$ cat config.mk
export PLATFORM = ihp-sg13g2
export DESIGN_NAME = uart_word_rx
export DESIGN_NICKNAME = d
export VERILOG_FILES = /design/src/rtl/uart_pkg.sv /design/src/rtl/uart_byte_rx.sv /design/src/rtl/uart_word_rx.sv
export SDC_FILE = /design/constraint.sdc
export NUM_CORES = 1
export LEC_CHECK = 0
export ABC_AREA = 1
export BUFFER_PORTS_ARGS = -buffer_cell sg13g2_buf_2
export CORE_ASPECT_RATIO = 0.6
export CORE_MARGIN = 20
export CORE_UTILIZATION = 55
export DETAILED_ROUTE_END_ITERATION = 7
export PLACE_DENSITY = 0.89
export SLEW_MARGIN = 20
export SYNTH_ARGS = -nofsm -noshare
export SYNTH_HDL_FRONTEND = slang
export SYNTH_SLANG_ARGS = --single-unit
export TNS_END_PERCENT = 20
$ cat constraint.sdc
create_clock -name clk -period 2.61 [get_ports clk]
set_input_delay 0.261 -clock clk [delete_from_list [all_inputs] [get_ports clk]]
set_output_delay 0.261 -clock clk [all_outputs]
set_load 0.02 [all_outputs]
$ cat src/rtl/uart_pkg.sv
// Shared types and constants for the UART word receiver.
//   rx_state_t     : receiver FSM states
//   BYTES_PER_WORD : bytes packed into one loader word
//   BITS_PER_BYTE  : data bits per UART frame (8N1)
//   next_lane()    : assembly lane index after one more byte (wraps mod 4)
package uart_pkg;

    typedef enum logic [2:0] {
        IDLE      = 3'd0,
        START     = 3'd1,
        DATA      = 3'd2,
        STOP      = 3'd3,
        WAIT_IDLE = 3'd4
    } rx_state_t;

    localparam int BYTES_PER_WORD = 4;
    localparam int BITS_PER_BYTE  = 8;

    // The lane index is the only counter allowed to wrap: 3 -> 0 ends a word.
    function automatic logic [1:0] next_lane(input logic [1:0] idx);
        return idx + 2'd1;
    endfunction

endpackage

$ cat src/rtl/uart_byte_rx.sv
// 8N1 byte receiver: rxd synchroniser plus the bit-timing state machine.
// Ports:
//   clk      in   system clock, rising edge
//   reset    in   asynchronous active-low reset
//   rxd      in   raw UART line, idle high, asynchronous to clk
//   data     out  shifted byte; valid while byte_stb is high
//   byte_stb out  high for the single cycle a good stop bit is sampled
//   ferr_stb out  high for the single cycle a stop bit is sampled low
// The strobes are decoded purely from flops (state, counter, synchroniser)
// so the word assembler can register the byte, lane, word and flags all on
// the same edge, one clock after the stop sample.
module uart_byte_rx
    import uart_pkg::*;
#(
    parameter int CLKS_PER_BIT = 868,
    parameter int SYNC_STAGES  = 2
) (
    input  logic                     clk,
    input  logic                     reset,
    input  logic                     rxd,
    output logic [BITS_PER_BYTE-1:0] data,
    output logic                     byte_stb,
    output logic                     ferr_stb
);

    localparam int CNT_W = $clog2(CLKS_PER_BIT);
    localparam logic [CNT_W-1:0] CNT_LAST = CNT_W'(CLKS_PER_BIT - 1);
    localparam logic [CNT_W-1:0] CNT_HALF = CNT_W'(CLKS_PER_BIT / 2 - 1);

    logic [SYNC_STAGES-1:0]   sync_r;
    logic                     rxs_s;
    rx_state_t                state_r;
    rx_state_t                state_s;
    logic [CNT_W-1:0]         cnt_r;
    logic [CNT_W-1:0]         cnt_s;
    logic [2:0]               nbit_r;
    logic [2:0]               nbit_s;
    logic [BITS_PER_BYTE-1:0] shift_r;
    logic [BITS_PER_BYTE-1:0] shift_s;
    logic                     byte_stb_s;
    logic                     ferr_stb_s;

    assign rxs_s = sync_r[SYNC_STAGES-1];

    // Synchroniser chain; resets to the idle line level so reset never looks like a start bit.
    always_ff @(posedge clk or negedge reset) begin
        if (!reset) begin
            sync_r <= {SYNC_STAGES{1'b1}};
        end else begin
            sync_r <= {sync_r[SYNC_STAGES-2:0], rxd};
        end
    end

    // FSM, bit-timing counter, data-bit counter and shift register.
    always_ff @(posedge clk or negedge reset) begin
        if (!reset) begin
            state_r <= IDLE;
            cnt_r   <= '0;
            nbit_r  <= 3'd0;
            shift_r <= '0;
        end else begin
            state_r <= state_s;
            cnt_r   <= cnt_s;
            nbit_r  <= nbit_s;
            shift_r <= shift_s;
        end
    end

    // Next-state decode: START is checked at half a bit, every later sample lands mid-bit.
    always_comb begin
        state_s    = state_r;
        cnt_s      = cnt_r;
        nbit_s     = nbit_r;
        shift_s    = shift_r;
        byte_stb_s = 1'b0;
        ferr_stb_s = 1'b0;
        case (state_r)
            IDLE: begin
                cnt_s = '0;
                if (!rxs_s) begin
                    state_s = START;
                end else begin
                    state_s = IDLE;
                end
            end
            START: begin
                if (cnt_r == CNT_HALF) begin
                    cnt_s  = '0;
                    nbit_s = 3'd0;
                    if (!rxs_s) begin
                        state_s = DATA;
                    end else begin
                        state_s = IDLE;
                    end
                end else begin
                    cnt_s = cnt_r + CNT_W'(1);
                end
            end
            DATA: begin
                if (cnt_r == CNT_LAST) begin
                    cnt_s   = '0;
                    shift_s = {rxs_s, shift_r[BITS_PER_BYTE-1:1]};
                    if (nbit_r == 3'd7) begin
                        nbit_s  = 3'd0;
                        state_s = STOP;
                    end else begin
                        nbit_s = nbit_r + 3'd1;
                    end
                end else begin
                    cnt_s = cnt_r + CNT_W'(1);
                end
            end
            STOP: begin
                if (cnt_r == CNT_LAST) begin
                    cnt_s = '0;
                    if (rxs_s) begin
                        byte_stb_s = 1'b1;
                        state_s    = IDLE;
                    end else begin
                        ferr_stb_s = 1'b1;
                        state_s    = WAIT_IDLE;
                    end
                end else begin
                    cnt_s = cnt_r + CNT_W'(1);
                end
            end
            WAIT_IDLE: begin
                // A held-low line (break) must not be re-read as a stream of start bits.
                cnt_s = '0;
                if (rxs_s) begin
                    state_s = IDLE;
                end else begin
                    state_s = WAIT_IDLE;
                end
            end
            default: begin
                state_s = IDLE;
                cnt_s   = '0;
                nbit_s  = 3'd0;
            end
        endcase
    end

    assign data     = shift_r;
    assign byte_stb = byte_stb_s;
    assign ferr_stb = ferr_stb_s;

endmodule

$ cat src/rtl/uart_word_rx.sv
// UART receive front end: byte receiver plus 4-byte little-endian word
// assembly with a valid/ready holding register and sticky error flags.
// Ports:
//   clk, reset       system clock / asynchronous active-low reset
//   rxd              UART serial line (idle high)
//   rx_data          last good byte; byte_valid pulses one cycle when it updates
//   word_data        assembled word, byte0 in [7:0]; word_valid while unconsumed
//   word_ready       consumer accepts word_data when word_valid is high
//   byte_idx         bytes already collected toward the next word
//   frame_err        sticky: a stop bit sampled low
//   overrun          sticky: a word completed while the holding register was full
//   clr_err          synchronous clear of both sticky flags (a new error wins)
module uart_word_rx
    import uart_pkg::*;
#(
    parameter int CLKS_PER_BIT = 868,
    parameter int SYNC_STAGES  = 2
) (
    input  logic                                    clk,
    input  logic                                    reset,
    input  logic                                    rxd,
    output logic [BITS_PER_BYTE-1:0]                rx_data,
    output logic                                    byte_valid,
    output logic [BYTES_PER_WORD*BITS_PER_BYTE-1:0] word_data,
    output logic                                    word_valid,
    input  logic                                    word_ready,
    output logic [1:0]                              byte_idx,
    output logic                                    frame_err,
    output logic                                    overrun,
    input  logic                                    clr_err
);

    localparam int LANE_W = (BYTES_PER_WORD - 1) * BITS_PER_BYTE;

    logic [BITS_PER_BYTE-1:0]                byte_s;
    logic                                    byte_stb_s;
    logic                                    ferr_stb_s;
    logic                                    complete_s;
    logic                                    load_s;
    logic                                    ovr_s;
    logic [BITS_PER_BYTE-1:0]                rx_data_r;
    logic                                    byte_valid_r;
    logic [LANE_W-1:0]                       lanes_r;
    logic [1:0]                              byte_idx_r;
    logic [BYTES_PER_WORD*BITS_PER_BYTE-1:0] word_data_r;
    logic                                    word_valid_r;
    logic                                    frame_err_r;
    logic                                    overrun_r;

    uart_byte_rx #(
        .CLKS_PER_BIT (CLKS_PER_BIT),
        .SYNC_STAGES  (SYNC_STAGES)
    ) u_byte_rx (
        .clk      (clk),
        .reset    (reset),
        .rxd      (rxd),
        .data     (byte_s),
        .byte_stb (byte_stb_s),
        .ferr_stb (ferr_stb_s)
    );

    // The 4th lane is never stored: it goes straight into the word with lanes 0..2.
    assign complete_s = byte_stb_s && (byte_idx_r == 2'd3);
    assign load_s     = complete_s && (!word_valid_r || word_ready);
    assign ovr_s      = complete_s && word_valid_r && !word_ready;

    // Byte output register and its one-cycle strobe.
    always_ff @(posedge clk or negedge reset) begin
        if (!reset) begin
            rx_data_r    <= '0;
            byte_valid_r <= 1'b0;
        end else begin
            byte_valid_r <= byte_stb_s;
            if (byte_stb_s) begin
                rx_data_r <= byte_s;
            end
        end
    end

    // Lane assembly; framing errors leave a partial word untouched.
    always_ff @(posedge clk or negedge reset) begin
        if (!reset) begin
            lanes_r    <= '0;
            byte_idx_r <= 2'd0;
        end else if (byte_stb_s) begin
            case (byte_idx_r)
                2'd0:    lanes_r[7:0]   <= byte_s;
                2'd1:    lanes_r[15:8]  <= byte_s;
                2'd2:    lanes_r[23:16] <= byte_s;
                default: lanes_r        <= lanes_r;
            endcase
            byte_idx_r <= next_lane(byte_idx_r);
        end
    end

    // Holding register: a completion may load in the same cycle the old word is consumed.
    always_ff @(posedge clk or negedge reset) begin
        if (!reset) begin
            word_data_r  <= '0;
            word_valid_r <= 1'b0;
        end else if (load_s) begin
            word_data_r  <= {byte_s, lanes_r};
            word_valid_r <= 1'b1;
        end else if (word_valid_r && word_ready) begin
            word_valid_r <= 1'b0;
        end
    end

    // Sticky error flags; a set in the same cycle as clr_err takes priority.
    always_ff @(posedge clk or negedge reset) begin
        if (!reset) begin
            frame_err_r <= 1'b0;
            overrun_r   <= 1'b0;
        end else begin
            if (ferr_stb_s) begin
                frame_err_r <= 1'b1;
            end else if (clr_err) begin
                frame_err_r <= 1'b0;
            end
            if (ovr_s) begin
                overrun_r <= 1'b1;
            end else if (clr_err) begin
                overrun_r <= 1'b0;
            end
        end
    end

    assign rx_data    = rx_data_r;
    assign byte_valid = byte_valid_r;
    assign word_data  = word_data_r;
    assign word_valid = word_valid_r;
    assign byte_idx   = byte_idx_r;
    assign frame_err  = frame_err_r;
    assign overrun    = overrun_r;

endmodule
==> results of run 1 <==
## per-layer routing
| layer | part of all wire, % | up-vias |
|---|---|---|
| Metal2 | 50 | 1489 |
| Metal4 | 2.1 | 0 |
| Metal1 | - | 1649 |
| Metal3 | 48 | 57 |
| Metal5 | 0 | - |
## final timing paths
check                                       to
min in group asynchronous          lanes_r[17]
max in group asynchronous              overrun
min reg2reg                u_byte_rx.sync_r[1]
min                        u_byte_rx.sync_r[0]
max reg2reg                      word_data[22]
max                              word_data[22]
## stage by stage
stage | total power, mW | hold slack [ns]
6_report | 3.573 | 0.07247
2_1_floorplan | 2.182 | 0.1836
4_1_cts | 3.585 | 0.05844
5_1_grt | 3.661 | 0.05899
3_5_place_dp | 2.247 | 0.1842
3_3_place_gp | 2.237 | 0.1840
## synth_stat cells
| library cell | count |
|---|---|
| inv_2 | 2 |
| xnor2_1 | 2 |
| buf_1 | 5 |
| buf_8 | 4 |
| nor3_1 | 11 |
| nor2b_2 | 2 |
| nor2b_1 | 4 |
| nand2_1 | 132 |
| inv_1 | 31 |
| buf_2 | 4 |
| o21ai_1 | 47 |
| nand3_1 | 41 |
| nor2_1 | 18 |
| and2_1 | 2 |
| nand2_2 | 7 |
| nand4_1 | 3 |
| nand2b_1 | 2 |
| nor4_1 | 1 |
| buf_4 | 3 |
| dfrbpq_1 | 96 |
| a21oi_1 | 7 |
| nor2_2 | 5 |
## flip-flops by register name (all words and copies together), names as in the netlist
signal,count
byte_idx,2
byte_valid,1
word_data,32
u_byte_rx.sync_r,2
rx_data,8
lanes_r,24
u_byte_rx.cnt_r,10
u_byte_rx.nbit_r,3
word_valid,1
overrun,1
frame_err,1
u_byte_rx.data,8
u_byte_rx.state_r,3
## where the power goes
part | switching (mW) | internal, mW
Sequential | 0.0234 | 2.03
Clock | 0.420 | 0.916
Combinational | 0.125 | 0.0543
Total | 0.569 | 3.00
## cells by family (layout without fill, tap and decap cells)
family                 Yosys count  in the layout  share of synthesized area [%]
AO/OA/AOI/OAI                   54             54                          6.577
XOR/XNOR                         2              2                         0.3898
buffers and inverters           49            140                          5.286
flip-flops                      96             96                          63.14
AND/OR/NAND/NOR                228            228                          24.60
## layout make-up
class / count / area share (%)
Inverter: 33 / 2.099
Multi-Input combinational cell: 284 / 26.93
Clock buffer: 17 / 8.583
Sequential cell: 96 / 53.87
Timing Repair Buffer: 90 / 8.520
==> impl_metrics.csv, run 1 <==
group,metric,value,unit
timing,setup_ws,0.8312,ns
global_route,antenna_found_initial,0,
critical_path,cp_slowest_cell,"dfrbpq_1",
route,route.detailed.drc,0,
global_route,grt-busiest-layer,"Metal2",
global_route,grt_pass1_vias,3285,
job,drv_cap,0,
critical_path,worstSetupPathType,"reg -> reg",
synth,post_synth_num_cell_types,22,
clock_network,cts_max_level,4,
route,wl_metal4,282,um
global_route,track_usage,7.537,%
clock_network,root_buffer,"buf_8",
place,dpl-instance-area,7982,um^2
layout,fin_nets,527,
critical_path,worstPathCellList,"nor2_2 > nand2_2 > nor2_2 > nor2b_2 > nand3_1 > buf_1 > buf_1 > buf_1 > nand2_1 > nand2_1",
global_route,use_metal2,17.70,%
route,via_per_inst,6.144,
synth,synth_cells,429,
synth,synth_area_leaders,"dfrbpq_1, nand2_1, o21ai_1",
synth,synth_top_area_share,63.14,%
synth,syn-num-nets,434,
timing,fin_setup_tns,0,ns
critical_path,critPathMaxStageDelay,0.26,ns
global_route,gr-usage-metal3,12.95,%
outcome,status,"complete, but fails checks",
timing,fin_crit,1.779,ns
clock_network,cts_tree,"built",
place,dp_slack,0.9106,ns
route,wl_metal2,6.834,mm
layout,layout.area.seq,4703,um^2
clock_network,numCtsBuffers,17,
critical_path,critPathRequiredTime,2.78,ns
route,route.detailed.wl_per_inst,26.11,um
global_route,overflow,0,
layout,nFillCells,596,
place,place_hpwl,10.20,mm
floorplan,initial_utilization,57.20,%
synth,avgSynthCellArea,17.36,um^2
layout,layout_commonest_cell,"nand2_1",
timing,drv_fanout,1,
power,power_density,409.2,nW/um^2
critical_path,critical_path_cell_count,10,
critical_path,start_kind,"flop",
synth,yosys_register_bits,96,
layout,fin_area,8731,um^2
critical_path,cp-end-kind,"flop",
critical_path,cp_max_fo,8,
power,ir_drop,6.901,mV
clock_network,post-cts-setup-buffers,0,
synth,synth_area,7448,um^2
place,gp_congestion,0.4964,
floorplan,num_io_pins,51,
clock_network,clock_sinks,96,
timing,rsz0062_at_grt,"no",
critical_path,arrival,1.95,ns
global_route,grt_pass1_wl,21.40,mm
route,drt_wl_total,13.58,mm
floorplan,num_rows,23,
place,io_buffers,50,
timing,worst_pin_slew,0.2674,ns
floorplan,die_area,24760,um^2
critical_path,critical-path-top-delay-family,"simple AND/OR/NAND/NOR gates",
layout,multiInputGateArea,2351,um^2
layout,fin_util,67.06,%
route,first_iter_violations,193,
layout,fin_cells,520,
floorplan,core,13020,um^2
clock_network,clk_pin_slew_worst_paths,0.03,ns
clock_network,cts.repair.resized,0,
clock_network,clk_path_buf_depth,2,
layout,diodes,0,
timing,finalSetupViolations,0,
clock_network,holdBufCountCts,0,
floorplan,nWellTaps,0,
critical_path,crit_buf_inv,3,
power,p_leak,328.0,nW
floorplan,fp.dieW,190.2,um
timing,clock_skew,0.006426,ns
critical_path,reg2reg_depth,10,
outcome,failed_checks,"fanout limit",
critical_path,r2r-start,"u_byte_rx.state_r[2]",
timing,finalHoldViolations,0,
route,ant_nets,0,
layout,final_layout_size_suffix_gt1_share,15.96,%
timing,slew_headroom,89.34,%
global_route,metal4_usage,0,%
layout,syn_to_final_growth,17.22,%
synth,synth.yosys.seq_area_share,63.14,%
hold_path,hold_path_class,"in -> reg",
hold_path,hold_start,"rxd",
route,vias,3195,
synth,yosys_warnings,1,
place,place_inst,503,
synth,netlist.top_cell.by_area,"dfrbpq_1",
timing,period_share,68.15,%
critical_path,crit_top_cell,"buf_1",
hold_path,whs_path_depth,2,
route,dr.pass1.iters,4,
route,metal3_length,6.462,mm
floorplan,die_h,130.1,um
critical_path,crit_start,"u_byte_rx.state_r[2]",
global_route,grt_max_degree,17,
timing,max_freq,562.2,MHz
timing,slew_violations,0,
clock_network,insertion_delay,0.30,ns
critical_path,r2r_setup_slack,0.83,ns
layout,layout_common_cells,"nand2_1, dfrbpq_1, buf_2",
(Power assumes the default switching activity.)
==> inputs of run 2 (changes only) <==
Clock period 2.61 ns to 1.8 ns, I/O delays scaled along.
==> run 2 against run 1 <==
Compared with the run above: the run still ends with fanout limit unresolved; critical path type unchanged; hold slack lost 0.027 ns; die area is the same; global-route usage grew 0.18 points; critical path depth is the same; clock-buffer cell count is the same; via count grew 1.3%; clock power grew 44%; sequential share of layout area shrank 0.26 points.
==> impl_metrics.csv, run 2 (synthesis gave the netlist of run 1 again) <==
group,metric,value,unit
floorplan,die_h,130.1,um
place,dp_slack,0.3190,ns
clock_network,holdBufCountCts,1,
layout,fin_area,8773,um^2
route,via_per_inst,6.177,
layout,largest_reg_flops,32,
layout,fin_nets,531,
layout,layout.area.seq,4703,um^2
outcome,failed_checks,"fanout limit",
timing,clock_skew,0.005052,ns
critical_path,r2r-start,"u_byte_rx.state_r[1]",
critical_path,cp_max_fo,7,
route,dr.pass1.iters,4,
power,power_density,590.2,nW/um^2
route,drt_wl_total,13.96,mm
global_route,overflow,0,
layout,layout_commonest_cell,"nand2_1",
critical_path,cp-end-kind,"flop",
outcome,status,"complete, but fails checks",
layout,multiInputGateArea,2351,um^2
power,ir_drop,7.096,mV
layout,final_layout_size_suffix_gt1_share,16.22,%
route,route.detailed.drc,0,
global_route,grt_max_degree,17,
layout,nFillCells,601,
global_route,antenna_found_initial,0,
global_route,grt_pass1_vias,3298,
clock_network,clk_pin_slew_worst_paths,0.03,ns
clock_network,cts_tree,"built",
place,io_buffers,50,
critical_path,worstSetupPathType,"reg -> reg",
timing,fin_crit,1.512,ns
power,p_leak,323.4,nW
critical_path,critPathRequiredTime,1.97,ns
timing,rsz0062_at_grt,"no",
layout,diodes,0,
clock_network,insertion_delay,0.29,ns
floorplan,core,13020,um^2
clock_network,post-cts-setup-buffers,0,
global_route,grt-busiest-layer,"Metal2",
layout,fin_util,67.38,%
floorplan,num_io_pins,51,
layout,syn_to_final_growth,17.78,%
timing,fin_hold_ws,0.04522,ns
route,ant_nets,0,
layout,layout_common_cells,"nand2_1, dfrbpq_1, buf_2",
critical_path,reg2reg_depth,10,
timing,period_share,84.02,%
power,total_power,5.177,mW
timing,max_freq,661.2,MHz
hold_path,hold_path_class,"in -> reg",
timing,finalHoldViolations,0,
clock_network,cts.repair.resized,0,
place,place_hpwl,10.62,mm
timing,slew_violations,0,
route,vias,3237,
floorplan,die_area,24760,um^2
global_route,metal4_usage,0,%
timing,worst_pin_slew,0.2539,ns
global_route,track_usage,7.722,%
clock_network,clock_sinks,96,
critical_path,r2r_setup_slack,0.29,ns
floorplan,num_rows,23,
place,place_inst,506,
hold_path,hold_end,"frame_err",
route,route.detailed.wl_per_inst,26.65,um
timing,finalSetupViolations,0,
global_route,use_metal2,18.43,%
hold_path,whs_path_depth,2,
clock_network,clk_path_buf_depth,2,
place,dpl-instance-area,8007,um^2
clock_network,root_buffer,"buf_8",
global_route,gr-usage-metal3,13.03,%
global_route,grt_pass1_wl,21.98,mm
floorplan,initial_utilization,57.20,%
timing,setup_ws,0.2876,ns
route,first_iter_violations,129,
layout,fin_cells,524,
place,gp_congestion,0.5113,
floorplan,fp.dieW,190.2,um
clock_network,numCtsBuffers,17,
job,drv_cap,0,
timing,drv_fanout,1,
critical_path,arrival,1.68,ns
clock_network,cts_max_level,4,
timing,slew_headroom,89.87,%
hold_path,hold_start,"clr_err",
floorplan,nWellTaps,0,
timing,fin_setup_tns,0,ns
critical_path,r2r-end,"word_data[1]",
critical_path,start_kind,"flop",
-- run 2: changes by cell type in the layout (fill, tap and decap cells not counted), sizes merged --
cell | previous run | this run
buf | 107 | 110
dlygate4sd3 | 0 | 1
-- run 2: layer usage --
layer,routed length [um],vias up
Metal1,-,1653
Metal2,6853,1494
Metal3,6607,90
Metal4,501,0
Metal5,0,-
-- run 2: how the worst max path moves through the flow --
stage	to	slack (ns)	start	cells after the start
finish	word_data[1]	0.29	u_byte_rx.state_r[1]	10
global placement	word_data[22]	0.39	u_byte_rx.state_r[1]	10
floorplan	word_data[10]	0.69	u_byte_rx.state_r[1]	11
CTS	word_data[1]	0.29	u_byte_rx.state_r[1]	10
global route	word_data[1]	0.17	u_byte_rx.state_r[1]	10
detailed placement	word_data[23]	0.32	u_byte_rx.state_r[1]	10
-- run 2: cell type report --
class	instances	area share, %
clock buffer	17	8.542
sequential	96	53.61
timing repair buffer	94	8.956
multi-input combinational	284	26.80
inverter	33	2.089
-- run 2: power by group --
part | total (mW) | internal (mW) | switching (mW)
registers | 2.99 | 2.95 | 0.0374
logic | 0.259 | 0.0804 | 0.179
clock network | 1.93 | 1.33 | 0.603
total | 5.18 | 4.36 | 0.820
-- run 2: critical path, stage by stage, from the launching register on --
cell	delay, ns
dfrbpq_1	0.23
inv_2	0.06
nor2_2	0.10
nand2_2	0.09
nor2_2	0.08
nor2b_2	0.20
nand3_1	0.16
buf_1	0.19
buf_1	0.15
nand2_1	0.06
nand2_1	0.06
==> inputs of run 3 (changes only) <==
Settings changed: ABC_AREA 1 to 0.
Clock period 1.8 ns to 1.6 ns, I/O delays scaled along.
==> run 3 against run 2 <==
Compared with the run above: the flow still finishes with violations (fanout limit); combinational power decreased by 24%; sequential share of layout area is 0.96 points higher; critical path type unchanged; total power increased by 12%.
==> impl_metrics.csv, run 3 <==
group,metric,value,unit
timing,rsz0062_at_grt,"no",
place,gp_congestion,0.5272,
synth,synth.most_common_cell,"dfrbpq_1",
floorplan,nWellTaps,0,
timing,finalHoldViolations,0,
layout,layout.area.seq,4703,um^2
route,vias,2468,
global_route,antenna_found_initial,0,
critical_path,cp_slowest_cell,"nor4_1",
critical_path,r2r-start,"u_byte_rx.cnt_r[5]",
critical_path,start_kind,"flop",
hold_path,whs_path_depth,3,
route,dr.pass1.iters,4,
timing,slew_headroom,87.09,%
synth,synth_top_area_share,65.22,%
global_route,overflow,0,
synth,synth_cells,288,
outcome,failed_checks,"fanout limit",
critical_path,cp_max_fo,8,
route,first_iter_violations,120,
critical_path,reg2reg_depth,5,
layout,nFillCells,497,
clock_network,clk_pin_slew_worst_paths,0.03,ns
layout,fin_nets,388,
outcome,status,"complete, but fails checks",
hold_path,hold_path_class,"in -> reg",
layout,layout_common_cells,"dfrbpq_1, mux2_1, buf_2",
clock_network,clock_sinks,96,
layout,syn_to_final_growth,19.53,%
clock_network,cts_tree,"built",
synth,ys.flop_type,"dfrbpq_1",
timing,drv_fanout,1,
global_route,track_usage,6.892,%
route,ant_nets,0,
power,power_density,671.8,nW/um^2
hold_path,hold_start,"clr_err",
synth,yosys_warnings,1,
layout,multiInputGateArea,2359,um^2
critical_path,critPathRequiredTime,1.77,ns
timing,period_share,94.65,%
power,ir_drop,8.157,mV
floorplan,die_area,24170,um^2
place,place_hpwl,9.041,mm
layout,final_layout_size_suffix_gt1_share,21.78,%
critical_path,critical_path_cell_count,5,
timing,fin_crit,1.514,ns
timing,finalSetupViolations,0,
timing,worst_pin_slew,0.3236,ns
synth,yosys_register_bits,96,
route,wl_metal4,212,um
clock_network,clk_path_buf_depth,2,
clock_network,cts_max_level,4,
route,via_per_inst,6.478,
clock_network,insertion_delay,0.29,ns
floorplan,initial_utilization,58.84,%
critical_path,worstSetupPathType,"reg -> reg",
route,route.detailed.wl_per_inst,31.42,um
timing,slew_violations,0,
critical_path,critPathMaxStageDelay,0.27,ns
floorplan,num_io_pins,51,
synth,synth.yosys.seq_area_share,65.22,%
power,total_power,5.790,mW
synth,synth_area_leaders,"dfrbpq_1, mux2_1, nor2_1",
place,io_buffers,50,
floorplan,fp.dieW,187.8,um
synth,synth_area,7210,um^2
critical_path,crit_buf_inv,0,
critical_path,worstPathCellList,"and4_2 > nand4_1 > nor4_1 > and2_2 > mux2_1",
floorplan,core,12250,um^2
critical_path,arrival,1.69,ns
global_route,grt_max_degree,17,
power,p_leak,299.0,nW
global_route,grt_pass1_vias,2614,
route,drt_wl_total,11.97,mm
critical_path,crit_start,"u_byte_rx.cnt_r[5]",
synth,netlist.top_cell.by_area,"dfrbpq_1",
layout,largest_reg_flops,32,
timing,clock_skew,0.006187,ns
timing,max_freq,660.3,MHz
clock_network,post-cts-setup-buffers,0,
route,wl_metal2,5.758,mm
global_route,grt_pass1_wl,18.30,mm
synth,post_synth_num_cell_types,30,
synth,yosys-top-cells-count,"dfrbpq_1, mux2_1, nor2_1, nand2_1",
synth,avgSynthCellArea,25.04,um^2
route,route.detailed.drc,0,
layout,layout_commonest_cell,"dfrbpq_1",
floorplan,num_rows,22,
clock_network,numCtsBuffers,17,
route,metal3_length,6.000,mm
critical_path,critical-path-top-delay-family,"simple AND/OR/NAND/NOR gates",
timing,fin_hold_ws,0.07943,ns
job,drv_cap,0,
clock_network,root_buffer,"buf_8",
layout,diodes,0,
synth,syn-num-nets,293,
critical_path,cp-end-kind,"flop",
floorplan,die_h,128.7,um
==> run 3: cell types whose count changed in the layout (fill, tap and decap cells not counted), sizes merged, moves of 6 or more <==
cell   previous run  this run
mux2              0        72
inv              33         5
buf             110       102
o21ai            47         8
nand3            41         6
nand2           139        10
nor2             23        17
a21oi             7         1
==> run 3: report_power, final <==
part,switching [mW],internal [mW]
clock,0.679,1.49
combinational,0.107,0.0902
sequential,0.0594,3.36
total,0.845,4.94
==> run 3: timing repair <==
action,CTS,global route
hold buffers,1,0
endpoints found under the setup margin,0,23
endpoints found under the hold margin,1,0
resized for setup,0,3
==> run 3: path summary, 6_finish.rpt <==
kind,endpoint,slack (ns)
worst max register to register,lanes_r[1],0.09
max in group asynchronous,u_byte_rx.cnt_r[0],0.98
min in group asynchronous,lanes_r[15],0.10
worst min register to register,u_byte_rx.sync_r[1],0.19
worst max-delay path,lanes_r[1],0.09
worst min-delay path,frame_err,0.08
==> run 3: kinds of logic (layout without fill, tap and decap cells) <==
group	after synthesis	in the layout	share of synthesized area, %
buffers and inverters	15	108	2.089
DFF	96	96	65.22
xor gates and xnor gates	10	10	2.013
and+or+nand+nor	81	81	10.54
AOI/OAI and AO/OA	14	14	1.962
muxes	72	72	18.17
==> run 3: per-stage QoR <==
stage / TNS (ns) / instance area, um^2 / worst slack [ns] / utilization [%] / cells
3_3_place_gp: 0 / 7844 / 0.09515 / 64.01 / 363
2_1_floorplan: 0 / 7210 / 0.1103 / - / 288
4_1_cts: 0 / 8609 / 0.002823 / 70.25 / 381
6_report: 0 / 8618 / 0.08559 / 70.33 / 381
5_1_grt: 0 / 8618 / 0.01171 / 70.33 / 381
3_5_place_dp: -0.02850 / 7844 / -0.01032 / 64.01 / 363
==> run 3: area by class of cell <==
type,instances,share of cell area (%)
sequential,96,54.57
multi-input combinational,177,27.37
timing repair buffer,86,9.053
clock buffer,17,8.695
inverter,5,0.3158
==> run 3: layer usage <==
metal   GRT usage [%]  share of wire (%)
Metal2          15.98                 48
Metal3          12.10                 50
Metal4              0                1.8
Metal5              0                  0
==> run 3: tightest hold or removal path: cells and delay by family <==
| kind | cells | cell delay, ns |
|---|---|---|
| compound gates | 1 | 0.05 |
| buf+inv | 1 | 0.06 |
| simple gates | 1 | 0.07 |
